$ cat src/rtl/router_pkg.sv
// Constants and types shared by the routing arbiter, the egress reader and their benches.
// Word layout: bits [DEST_MSB:DEST_LSB] carry the destination port index.
package router_pkg;
  localparam int W        = 10;
  localparam int NPORT    = 4;
  localparam int DEST_MSB = W - 1;
  localparam int DEST_LSB = W - 2;

  typedef logic [1:0] port_idx_t;
endpackage

$ cat src/rtl/egress_skid_fifo.sv
// DEPTH-entry synchronous FIFO; enq visible at head the next cycle, enq and deq may share a cycle.
// No internal flow control: the caller never enqueues when full nor dequeues when empty.
module egress_skid_fifo #(
  parameter  int DW    = 12,
  parameter  int DEPTH = 2,
  localparam int PW    = (DEPTH > 1) ? $clog2(DEPTH) : 1,
  localparam int CW    = $clog2(DEPTH + 1)
) (
  input  logic          clk,
  input  logic          rst,
  input  logic          enq_i,
  input  logic [DW-1:0] enq_dat_i,
  input  logic          deq_i,
  output logic [CW-1:0] count_o,
  output logic [DW-1:0] head_o
);
  logic [DW-1:0] mem_q [DEPTH];
  logic [PW-1:0] rd_q, rd_d;
  logic [PW-1:0] wr_q, wr_d;
  logic [CW-1:0] cnt_q, cnt_d;

  function automatic logic [PW-1:0] ptr_inc(input logic [PW-1:0] p);
    return (p == PW'(DEPTH - 1)) ? '0 : p + PW'(1);
  endfunction

  always_comb begin
    rd_d  = deq_i ? ptr_inc(rd_q) : rd_q;
    wr_d  = enq_i ? ptr_inc(wr_q) : wr_q;
    cnt_d = cnt_q + CW'(enq_i) - CW'(deq_i);
  end

  always_ff @(posedge clk) begin
    if (rst) begin
      for (int i = 0; i < DEPTH; i++) mem_q[i] <= '0;
      rd_q  <= '0;
      wr_q  <= '0;
      cnt_q <= '0;
    end else begin
      if (enq_i) mem_q[wr_q] <= enq_dat_i;
      rd_q  <= rd_d;
      wr_q  <= wr_d;
      cnt_q <= cnt_d;
    end
  end

  assign count_o = cnt_q;
  assign head_o  = mem_q[rd_q];
endmodule

$ cat src/rtl/fifo_egress_reader.sv
// Round-robin drain of four output FIFOs onto one valid/ready stream; pop at N, out_valid at N+2.
// Credits bound popped-but-undelivered words to BUF_DEPTH, so out_ready low never drops data. Option: EGRESS_CNT_EN.
module fifo_egress_reader
  import router_pkg::*;
#(
  parameter int BUF_DEPTH = 2
) (
  input  logic               clk,
  input  logic               rst,
  input  logic [NPORT-1:0]   empty,
  input  logic [NPORT*W-1:0] fifo_data,
  output logic [NPORT-1:0]   pop,
  input  logic               out_ready,
  output logic               out_valid,
  output logic [W-1:0]       out_data,
  output port_idx_t          out_src,
  output logic               route_err
`ifdef EGRESS_CNT_EN
  ,
  input  port_idx_t          cnt_sel,
  input  logic               cnt_clr,
  output logic [15:0]        cnt_val
`endif
);
  localparam int CW = $clog2(BUF_DEPTH + 1);

  typedef struct packed {
    port_idx_t    src;
    logic [W-1:0] word;
  } ent_t;

  logic [NPORT-1:0] pop_q, pop_d;
  logic [NPORT-1:0] cap_q;
  port_idx_t        rr_q, rr_d;
  port_idx_t        grant, idx, cap_src;
  logic             grant_vld, grant_ok;
  logic [CW-1:0]    used_q, used_d, used_ad;
  logic             err_q, err_d;
  logic             enq, deq;
  logic [CW-1:0]    buf_cnt;
  ent_t             cap_ent, head;

  assign deq = out_valid & out_ready;

  // First eligible FIFO at or after rr_q; a FIFO popped this cycle may show a stale empty flag.
  always_comb begin
    grant_vld = 1'b0;
    grant     = rr_q;
    idx       = '0;
    for (int k = NPORT - 1; k >= 0; k--) begin
      idx = rr_q + port_idx_t'(k);
      if (!empty[idx] && !pop_q[idx]) begin
        grant_vld = 1'b1;
        grant     = idx;
      end
    end
    used_ad  = used_q - CW'(deq);
    grant_ok = grant_vld && (used_ad < CW'(BUF_DEPTH));
    pop_d    = '0;
    rr_d     = rr_q;
    if (grant_ok) begin
      pop_d[grant] = 1'b1;
      rr_d         = grant + port_idx_t'(1);
    end
    used_d = used_ad + CW'(grant_ok);
  end

  always_comb begin
    cap_src = '0;
    for (int i = 0; i < NPORT; i++) begin
      if (cap_q[i]) cap_src = port_idx_t'(i);
    end
    enq          = |cap_q;
    cap_ent.src  = cap_src;
    cap_ent.word = fifo_data[int'(cap_src)*W +: W];
    err_d        = err_q | (enq && (cap_ent.word[DEST_MSB:DEST_LSB] != cap_src));
  end

  always_ff @(posedge clk) begin
    if (rst) begin
      pop_q  <= '0;
      cap_q  <= '0;
      rr_q   <= '0;
      used_q <= '0;
      err_q  <= 1'b0;
    end else begin
      pop_q  <= pop_d;
      cap_q  <= pop_q;
      rr_q   <= rr_d;
      used_q <= used_d;
      err_q  <= err_d;
    end
  end

  egress_skid_fifo #(
    .DW    ($bits(ent_t)),
    .DEPTH (BUF_DEPTH)
  ) u_skid (
    .clk       (clk),
    .rst       (rst),
    .enq_i     (enq),
    .enq_dat_i (cap_ent),
    .deq_i     (deq),
    .count_o   (buf_cnt),
    .head_o    (head)
  );

  assign pop       = pop_q;
  assign out_valid = (buf_cnt != '0);
  assign out_data  = head.word;
  assign out_src   = head.src;
  assign route_err = err_q;

`ifdef EGRESS_CNT_EN
  logic [15:0] cnt_q [NPORT];
  logic [15:0] cnt_val_q;

  // A clear in the same cycle as a delivery wins.
  always_ff @(posedge clk) begin
    if (rst || cnt_clr) begin
      for (int i = 0; i < NPORT; i++) cnt_q[i] <= '0;
    end else if (deq) begin
      cnt_q[head.src] <= cnt_q[head.src] + 16'd1;
    end
    if (rst) cnt_val_q <= '0;
    else     cnt_val_q <= cnt_q[cnt_sel];
  end

  assign cnt_val = cnt_val_q;
`endif
endmodule

$ cat config.mk
export PLATFORM = asap7
export DESIGN_NAME = fifo_egress_reader
export DESIGN_NICKNAME = d
export VERILOG_FILES = /design/src/rtl/router_pkg.sv /design/src/rtl/egress_skid_fifo.sv /design/src/rtl/fifo_egress_reader.sv
export SDC_FILE = /design/constraint.sdc
export NUM_CORES = 1
export LEC_CHECK = 0
export BUFFER_PORTS_ARGS = -buffer_cell BUFx4_ASAP7_75t_R
export CORE_MARGIN = 1
export CORE_UTILIZATION = 50
export CORNER = WC
export DETAILED_ROUTE_END_ITERATION = 8
export PLACE_DENSITY = 0.81
export SETUP_SLACK_MARGIN = 2.0
export SLEW_MARGIN = 20
export SYNTH_ARGS = -nofsm -noshare
export SYNTH_HDL_FRONTEND = slang
export SYNTH_HIERARCHICAL = 1
export SYNTH_MINIMUM_KEEP_SIZE = 0
export SYNTH_SLANG_ARGS = --single-unit
$ cat constraint.sdc
# times in ps, capacitances in fF
create_clock -name clk -period 430 [get_ports clk]
set_input_delay 0 -clock clk [delete_from_list [all_inputs] [get_ports clk]]
set_output_delay 0 -clock clk [all_outputs]
set_load 0.5 [all_outputs]
==> impl_metrics.json, run 1 <==
{
  "wl_per_cell_um": 1.63,
  "wl_m4_um": 75,
  "switching_share": 0.316,
  "finalCritPeriodShare": 0.965,
  "synth_cell_types": 34,
  "cpMaxStageDelayCell": "DFFHQNx1",
  "m3WireLength_um": 316,
  "path_cells": "BUFx2, AO21x1, OAI22x1, AOI211x1, XOR2x1, OA211x2",
  "syn_area_um2": 37.0,
  "viasPerCell": 6.36,
  "clk_latency_ps": 83,
  "power.density_mw_per_mm2": 11800,
  "grt_pass1_wl_um": 1090,
  "clockBufferDepth": 2,
  "rr_worst_depth": 6,
  "die_width_um": 10.6,
  "yosysSeqAreaShare": 0.331,
  "cp.arrival_ps": 476,
  "multi_input_area_um2": 18.6,
  "grt_usage": 0.0745,
  "internal_power_uw": 349,
  "async_reset_ff_frac": 0,
  "die_h_um": 10.6,
  "grt_overflow": 0,
  "clock-sinks": 42,
  "setup_viol": 0,
  "hpwlAfterDp_um": 523,
  "criticalPathCategory": "flop to flop",
  "ios": 65,
  "vias": 2588,
  "cts_tree": "done",
  "clock_skew_ps": 9.52,
  "critical_path_required_ps": 491,
  "seq_power_share": 0.330,
  "drt_iter0_markers": 54,
  "p_clk_frac": 0.152,
  "wl_m2_um": 241,
  "globalplace.congestion": 0.529,
  "fmax_mhz": 2410,
  "cp-end-kind": "flop",
  "grt_pass1_vias": 2575,
  "final_max_slew_viol_count": 0,
  "finalHoldViolations": 0,
  "slew_headroom": 0.291,
  "final_core_util": 0.608,
  "placed_cells": 393,
  "synth-main-ff-cell": "DFFHQNx1",
  "ant_nets": 0,
  "avgSynthCellArea_um2": 0.123,
  "rsz0062_at_grt": "no",
  "ys_ff_latch": 42,
  "seq_area_um2": 12.2,
  "fp.coreArea_um2": 71.4,
  "crit_fanout": 5,
  "p_leak_uw": 0.573,
  "start_util": 0.518,
  "crit_path_start_kind": "flop",
  "power_frac_comb": 0.518,
  "drt_first_pass_iters": 4,
  "tightest_slew_ps": 227,
  "hold_ws_ps": 9.11,
  "cts_root_buf": "BUFx2",
  "maxCapViolations": 0,
  "final.setup.tns_ps": 0,
  "wl_um": 665,
  "final_nets": 391,
  "port_buffers": 64,
  "fillers": 402,
  "slowest_delay_ps": 127,
  "dieArea_um2": 112,
  "drc_errors": 0,
  "synth_cells": 301,
  "drive_gt1_frac": 0.499,
  "status": "completed",
  "period_minus_slack_ps": 415,
  "syn_nets": 348,
  "hold_depth": 3,
  "htreeDepth": 2,
  "hold_path_class": "input pin to flop",
  "grt_start_max_net_pins": 29,
  "core.rowCount": 31,
  "vdd_drop_max_uv": 3680,
  "layout.cells.non_filler": 407,
  "cts_buffers": 5,
  "clkTransAtPathRegs_ps": 67,
  "yosysWarnings": 33,
  "area_growth_pct": 17.4,
  "power.switching_uw": 162,
  "antennaDiodeCount": 0
}
-- power groups by stage --
stage | Combinational [uW] | Sequential (uW) | Clock, uW
3_3_place_gp | 259 | 173 | 0
3_5_place_dp | 263 | 173 | 0
6_report | 265 | 169 | 77.6
2_1_floorplan | 243 | 169 | 0
4_1_cts | 264 | 169 | 78.2
5_1_grt | 278 | 170 | 80.7
-- cells by family (layout without fill, tap and decap cells) --
| logic type | Yosys count | in the layout | share of synthesized area |
|---|---|---|---|
| AO/OA/AOI/OAI | 99 | 99 | 0.301 |
| XOR/XNOR | 7 | 7 | 0.0308 |
| buffers and inverters | 82 | 126 | 0.166 |
| flip-flops | 42 | 42 | 0.331 |
| AND/OR/NAND/NOR | 71 | 71 | 0.171 |
-- synth_stat cells (5+ instances only) --
cell | number | area (um2)
AO21x1 | 31 | 2.71
BUFx2 | 26 | 1.90
AND3x1 | 8 | 0.700
OA211x2 | 29 | 3.38
DFFHQNx1 | 42 | 12.2
OA21x2 | 16 | 1.63
AO222x2 | 5 | 0.875
XNOR2x2 | 6 | 0.962
AND2x2 | 16 | 1.40
BUFx6f | 10 | 1.46
NAND2x1 | 34 | 2.97
INVx1 | 37 | 1.62
-- repair_timing --
item	in CTS	in global routing
hold buffers	3	2
resized for setup	0	1
endpoints found under the setup margin	0	13
setup buffers	0	1
hold endpoints to repair	9	3
-- per-stage QoR --
step,instance area (um2),setup WS [ps],total power [uW]
global placement,41.6,20.2,432
floorplan,37.0,7.60,412
global route,43.4,8.80,529
CTS,43.2,9.87,511
detailed placement,41.6,18.5,436
finish,43.4,15.0,511
-- registers in the layout, summed over array words and instances, names as in the netlist, named ones only --
name            flops
cap_q               4
pop                 4
route_err           1
rr_q                2
u_skid/count_o      2
u_skid/mem_q       24
u_skid/rd_q         1
u_skid/wr_q         1
used_q              2
-- critical path: cells and delay by family (launching register included) --
family	cells	cell delay [ps]
DFF	1	127
xor gates and xnor gates	1	47
AOI/OAI and AO/OA	4	158
buffers and inverters	1	61
-- metal layers --
layer	part of all wire	GRT usage
M6	0	0
M3	0.48	0.150
M4	0.11	0.0406
M7	0	0
M2	0.36	0.150
M5	0.048	0.0234
-- area by class of cell --
type | count | share of cell area
Timing Repair Buffer | 78 | 0.174
Clock inverter | 1 | 0.00168
Sequential cell | 42 | 0.282
Inverter | 40 | 0.0437
Tap cell | 62 | 0.0417
Multi-Input combinational cell | 177 | 0.428
Clock buffer | 7 | 0.0286
-- worst paths after layout --
check,end,start,slack (ps)
worst max-delay path,rr_q[1],pop[2],15
worst min register to register,u_skid/count_o[1],u_skid/count_o[1],96
worst max register to register,rr_q[1],pop[2],15
worst min-delay path,u_skid/mem_q[1][2],fifo_data[32],9
-- cell usage in the layout, fill, tap and decap left out --
master,Yosys,routed
BUFx24,0,2
OA21x2,16,16
AO221x2,1,1
INVx1,37,36
AO22x1,1,1
OR4x1,1,1
AOI211x1,1,1
OR2x2,1,1
DFFHQNx1,42,42
INVx3,0,1
AND3x2,2,2
AND2x2,16,16
AOI22x1,2,2
OR3x1,4,4
OA22x2,2,2
INVx8,1,1
OAI21x1,2,2
OAI22x1,1,1
XNOR2x2,6,6
NAND2x2,1,1
OA211x2,29,29
BUFx2,26,19
AO222x2,5,5
AO32x1,1,1
AO21x1,31,31
NAND2x1,34,34
AND3x1,8,8
AOI21x1,4,4
INVx2,2,3
XOR2x1,1,1
NOR2x1,4,4
BUFx4,0,64
OA222x2,3,3
(Power assumes the default switching activity.)
==> inputs of run 2 (changes only) <==
--- a/config.mk
+++ b/config.mk
@@ -5,7 +5,7 @@
 export SDC_FILE = /design/constraint.sdc
 export NUM_CORES = 1
 export LEC_CHECK = 0
-export BUFFER_PORTS_ARGS = -buffer_cell BUFx4_ASAP7_75t_R
+export BUFFER_PORTS_ARGS = -buffer_cell BUFx2_ASAP7_75t_R
 export CORE_MARGIN = 1
 export CORE_UTILIZATION = 50
 export CORNER = WC
==> run 2 against run 1 <==
Total power down 6.8%. Non-clock buffer count rose by 9. Cell count is 2.2% higher. Critical path type unchanged. Largest cell class unchanged.
==> impl_metrics.json, run 2 (synthesized netlist as in run 1, its figures left out) <==
{
  "tightest_slew_ps": 225,
  "grt_pass1_vias": 2621,
  "clk_latency_ps": 81,
  "clockBufferDepth": 2,
  "globalplace.congestion": 0.534,
  "status": "completed",
  "fmax_mhz": 2400,
  "port_buffers": 64,
  "vdd_drop_max_uv": 3320,
  "critical_path_required_ps": 489,
  "fillers": 395,
  "die_width_um": 10.6,
  "p_leak_uw": 0.518,
  "final_common_cell": "BUFx2",
  "fp.coreArea_um2": 71.4,
  "wl_um": 662,
  "dieArea_um2": 112,
  "drt_iter0_markers": 61,
  "grt_pass1_wl_um": 1090,
  "crit_fanout": 6,
  "cp-end-kind": "flop",
  "wl_per_cell_um": 1.59,
  "ios": 65,
  "antennaDiodeCount": 0,
  "final.setup.tns_ps": 0,
  "drc_errors": 0,
  "final_core_util": 0.587,
  "cp.arrival_ps": 476,
  "final_nets": 400,
  "area_growth_pct": 13.3,
  "grt_start_max_net_pins": 29,
  "regMostFlops": "u_skid/mem_q",
  "rr_worst_depth": 6,
  "power_uw": 477,
  "hold_path_class": "input pin to flop",
  "worstSetupPathDepth": 6,
  "core.rowCount": 31,
  "power.density_mw_per_mm2": 11400,
  "cts_tree": "done",
  "hold_depth": 3,
  "drt_first_pass_iters": 3,
  "path_buf_inv": 1,
  "setup_viol": 0,
  "clkTransAtPathRegs_ps": 61,
  "cts_buffers": 5,
  "cp_top_family": "compound AO/OA/AOI/OAI gates",
  "mostFrequentLayoutCells": "BUFx2, DFFHQNx1, INVx1",
  "finalHoldViolations": 0,
  "ant_nets": 0,
  "hpwlAfterDp_um": 513,
  "crit_path_start_kind": "flop",
  "cpMaxStageDelayCell": "DFFHQNx1",
  "drive_gt1_frac": 0.511,
  "slew_headroom": 0.298,
  "criticalPathCategory": "flop to flop",
  "viasPerCell": 6.39,
  "start_util": 0.518,
  "period_minus_slack_ps": 417,
  "largest_reg_flops": 24,
  "maxCapViolations": 0,
  "rsz0062_at_grt": "yes",
  "slowest_delay_ps": 106,
  "path_cells": "INVx1, OR3x1, AO32x1, AOI211x1, XOR2x1, OA211x2",
  "grt_overflow": 0,
  "finalCritPeriodShare": 0.970,
  "clock_skew_ps": 9.33,
  "clock-sinks": 42,
  "vias": 2657,
  "htreeDepth": 2,
  "cts_root_buf": "BUFx2",
  "die_h_um": 10.6,
  "grt_usage": 0.0740,
  "final_max_slew_viol_count": 0
}
## run 2: cell types whose count changed in the layout (fill, tap and decap cells not counted)
| cell | previous run | this run |
|---|---|---|
| BUFx6f | 0 | 1 |
| BUFx4 | 64 | 0 |
| BUFx2 | 19 | 92 |
| BUFx24 | 2 | 1 |
## run 2: worst paths after layout
path / startpoint / to / slack (ps)
setup / recovery: rr_q[0] / rr_q[1] / 13
setup reg to reg: rr_q[0] / rr_q[1] / 13
hold reg to reg: pop[1] / cap_q[1] / 93
hold / removal: fifo_data[37] / u_skid/mem_q[0][7] / 7
## run 2: what timing repair did
action,4_1_cts,5_1_grt
gates resized for setup,0,1
hold endpoints to repair,17,11
setup buffers,0,1
setup endpoints to repair,0,11
hold buffers,8,6
## run 2: metal layers
layer | routed length (um) | global-route usage | up-vias
M4 | 67 | 0.0366 | 37
M3 | 309 | 0.145 | 142
M6 | 0 | 0 | 0
M2 | 250 | 0.156 | 1375
M5 | 35 | 0.0245 | 0
M7 | 0 | 0 | -
M1 | - | - | 1103
## run 2: metrics by stage
step | instances | worst slack [ps] | cell area [um2] | hold WS (ps)
after CTS | 409 | 7.13 | 41.3 | 0.219
after global routing | 416 | -0.947 | 41.9 | 0.515
final | 416 | 12.8 | 41.9 | 7.16
after detailed placement | 393 | 18.8 | 39.8 | 43.4
after floorplan | 301 | 7.60 | 37.0 | -8.68
after global placement | 393 | 20.9 | 39.8 | 43.4
## run 2: area by class of cell
| cell class | count | area, um2 | area share |
|---|---|---|---|
| multi-input combinational | 177 | 18.6 | 0.444 |
| sequential | 42 | 12.2 | 0.292 |
| timing repair buffer | 87 | 6.42 | 0.153 |
| inverter | 40 | 1.90 | 0.0452 |
| tap | 62 | 1.81 | 0.0431 |
| clock buffer | 7 | 0.875 | 0.0209 |
| clock inverter | 1 | 0.0729 | 0.00174 |
## run 2: power by group
part	internal (uW)	switching, uW
Clock	30.1	28.9
Sequential	145	22.5
Combinational	141	108
Total	316	160
## run 2: worst reg2reg max path, stage by stage, from the launching register on
cell and delay, ps:
DFFHQNx1 106, INVx1 33, OR3x1 52, AO32x1 50, AOI211x1 63, XOR2x1 49
OA211x2 43
==> inputs of run 3 (changes only) <==
--- a/config.mk
+++ b/config.mk
@@ -7,11 +7,13 @@
 export LEC_CHECK = 0
 export BUFFER_PORTS_ARGS = -buffer_cell BUFx2_ASAP7_75t_R
 export CORE_MARGIN = 1
-export CORE_UTILIZATION = 50
+export CORE_UTILIZATION = 35
 export CORNER = WC
+export CTS_CLUSTER_SIZE = 12
 export DETAILED_ROUTE_END_ITERATION = 8
-export PLACE_DENSITY = 0.81
+export PLACE_DENSITY = 0.62
 export SETUP_SLACK_MARGIN = 2.0
+export SKIP_LAST_GASP = 1
 export SLEW_MARGIN = 20
 export SYNTH_ARGS = -nofsm -noshare
 export SYNTH_HDL_FRONTEND = slang
==> run 3 against run 2 <==
Global-route usage shrank 1.7 points. Routed wire length is 5.4% higher. Worst setup slack gained 9.3 ps. Combinational power about the same. Via count is 0.60% lower. Flip-flop and latch count unchanged. Cell count is 5.3% higher. Sequential share of layout area down 0.49 points.
==> impl_metrics.json, run 3 (synthesized netlist as in run 1, its figures left out) <==
{
  "viasPerCell": 6.03,
  "ant_nets": 0,
  "period_minus_slack_ps": 408,
  "grt_usage": 0.0569,
  "htreeDepth": 2,
  "status": "completed",
  "hpwlAfterDp_um": 544,
  "drc_errors": 0,
  "wl_um": 698,
  "rsz0062_at_grt": "no",
  "crit_path_start_kind": "flop",
  "wl_m4_um": 56,
  "hold_ws_ps": 6.52,
  "cts_setup_buffers": 0,
  "vdd_drop_max_uv": 3100,
  "ios": 65,
  "wl_per_cell_um": 1.59,
  "tightest_slew_ps": 232,
  "clockBufferDepth": 2,
  "maxCapViolations": 0,
  "wl_m2_um": 293,
  "power_uw": 462,
  "largest_reg_flops": 24,
  "rr_startpoint": "pop[2]",
  "drt_iter0_markers": 126,
  "final_common_cell": "BUFx2",
  "reg2reg_to": "rr_q[1]",
  "power.density_mw_per_mm2": 10800,
  "grt_start_max_net_pins": 29,
  "slew_headroom": 0.275,
  "clock_skew_ps": 8.54,
  "p_leak_uw": 0.519,
  "cp-startpoint": "pop[2]",
  "cts_buffers": 5,
  "grt_pass1_vias": 2587,
  "cts_root_buf": "BUFx2",
  "rr_worst_depth": 6,
  "setup_viol": 0,
  "fp.coreArea_um2": 102,
  "criticalPathCategory": "flop to flop",
  "grt_overflow": 0,
  "drive_gt1_frac": 0.525,
  "mostFrequentLayoutCells": "BUFx2, DFFHQNx1, INVx1",
  "regMostFlops": "u_skid/mem_q",
  "start_util": 0.363,
  "globalplace.congestion": 0.536,
  "area_growth_pct": 15.3,
  "hold_path_class": "input pin to flop",
  "cp-end-kind": "flop",
  "final.setup.tns_ps": 0,
  "final_nets": 410,
  "regToRegSetupSlack_ps": 22,
  "antennaDiodeCount": 0,
  "finalCritPeriodShare": 0.949,
  "die_width_um": 12.3,
  "die_h_um": 12.3,
  "fmax_mhz": 2450,
  "crit_fanout": 6,
  "clk_latency_ps": 81,
  "grt_pass1_wl_um": 1130,
  "clkTransAtPathRegs_ps": 60,
  "cts_tree": "done",
  "core.rowCount": 37,
  "vias": 2641,
  "crit_end": "rr_q[1]",
  "clock-sinks": 42,
  "drt_first_pass_iters": 4,
  "m3WireLength_um": 307,
  "dieArea_um2": 151,
  "critical_path_required_ps": 497,
  "cp.arrival_ps": 475,
  "port_buffers": 64,
  "finalHoldViolations": 0,
  "final_max_slew_viol_count": 0
}
-- run 3: per-stage QoR --
stage | utilization | setup slack [ps] | std cells | area (um2)
6_report | 0.418 | 22.1 | 438 | 42.6
5_1_grt | 0.418 | 4.74 | 438 | 42.6
4_1_cts | 0.412 | 11.7 | 430 | 42.0
3_5_place_dp | 0.395 | 25.6 | 407 | 40.3
3_3_place_gp | 0.395 | 29.0 | 407 | 40.3
2_1_floorplan | - | 7.60 | 301 | 37.0
-- run 3: power by group --
group	switching (uW)	internal, uW
combinational	107	142
clock	31.0	12.4
sequential	22.8	145
total	161	300
-- run 3: how the worst min path moves through the flow --
stage,cells after the start,endpoint,slack (ps),from
after floorplan,1,u_skid/count_o[1],-9,rst
after global placement,2,used_q[1],46,rst
after detailed placement,2,u_skid/count_o[1],45,rst
after CTS,3,u_skid/mem_q[0][2],0.3,fifo_data[22]
after global routing,5,route_err,7,rst
final,5,route_err,7,rst
-- run 3: per-layer routing --
layer / up-vias / share of wire / track usage
M1: 1121 / - / -
M2: 1352 / 0.42 / 0.129
M3: 125 / 0.44 / 0.102
M4: 43 / 0.080 / 0.0258
M6: 0 / 0 / 0
M5: 0 / 0.057 / 0.0245
M7: - / 0 / 0
-- run 3: area by class of cell --
class | count | area, um2
sequential | 42 | 12.2
inverter | 40 | 1.90
fill | 543 | 59.3
multi-input combinational | 177 | 18.6
clock buffer | 5 | 0.365
tap | 74 | 2.16
timing repair buffer | 97 | 7.12
clock inverter | 3 | 0.248
-- run 3: critical path: stages (launching register included) --
cell      delay, ps
DFFHQNx1        125
BUFx2            60
AO21x1           36
OAI22x1          21
AOI211x1         62
XOR2x1           47
OA211x2          42
-- run 3: repair_timing --
item | in CTS | in global routing
resized for setup | 0 | 1
endpoints found under the setup margin | 0 | 1
endpoints found under the hold margin | 29 | 15
hold buffers | 15 | 8
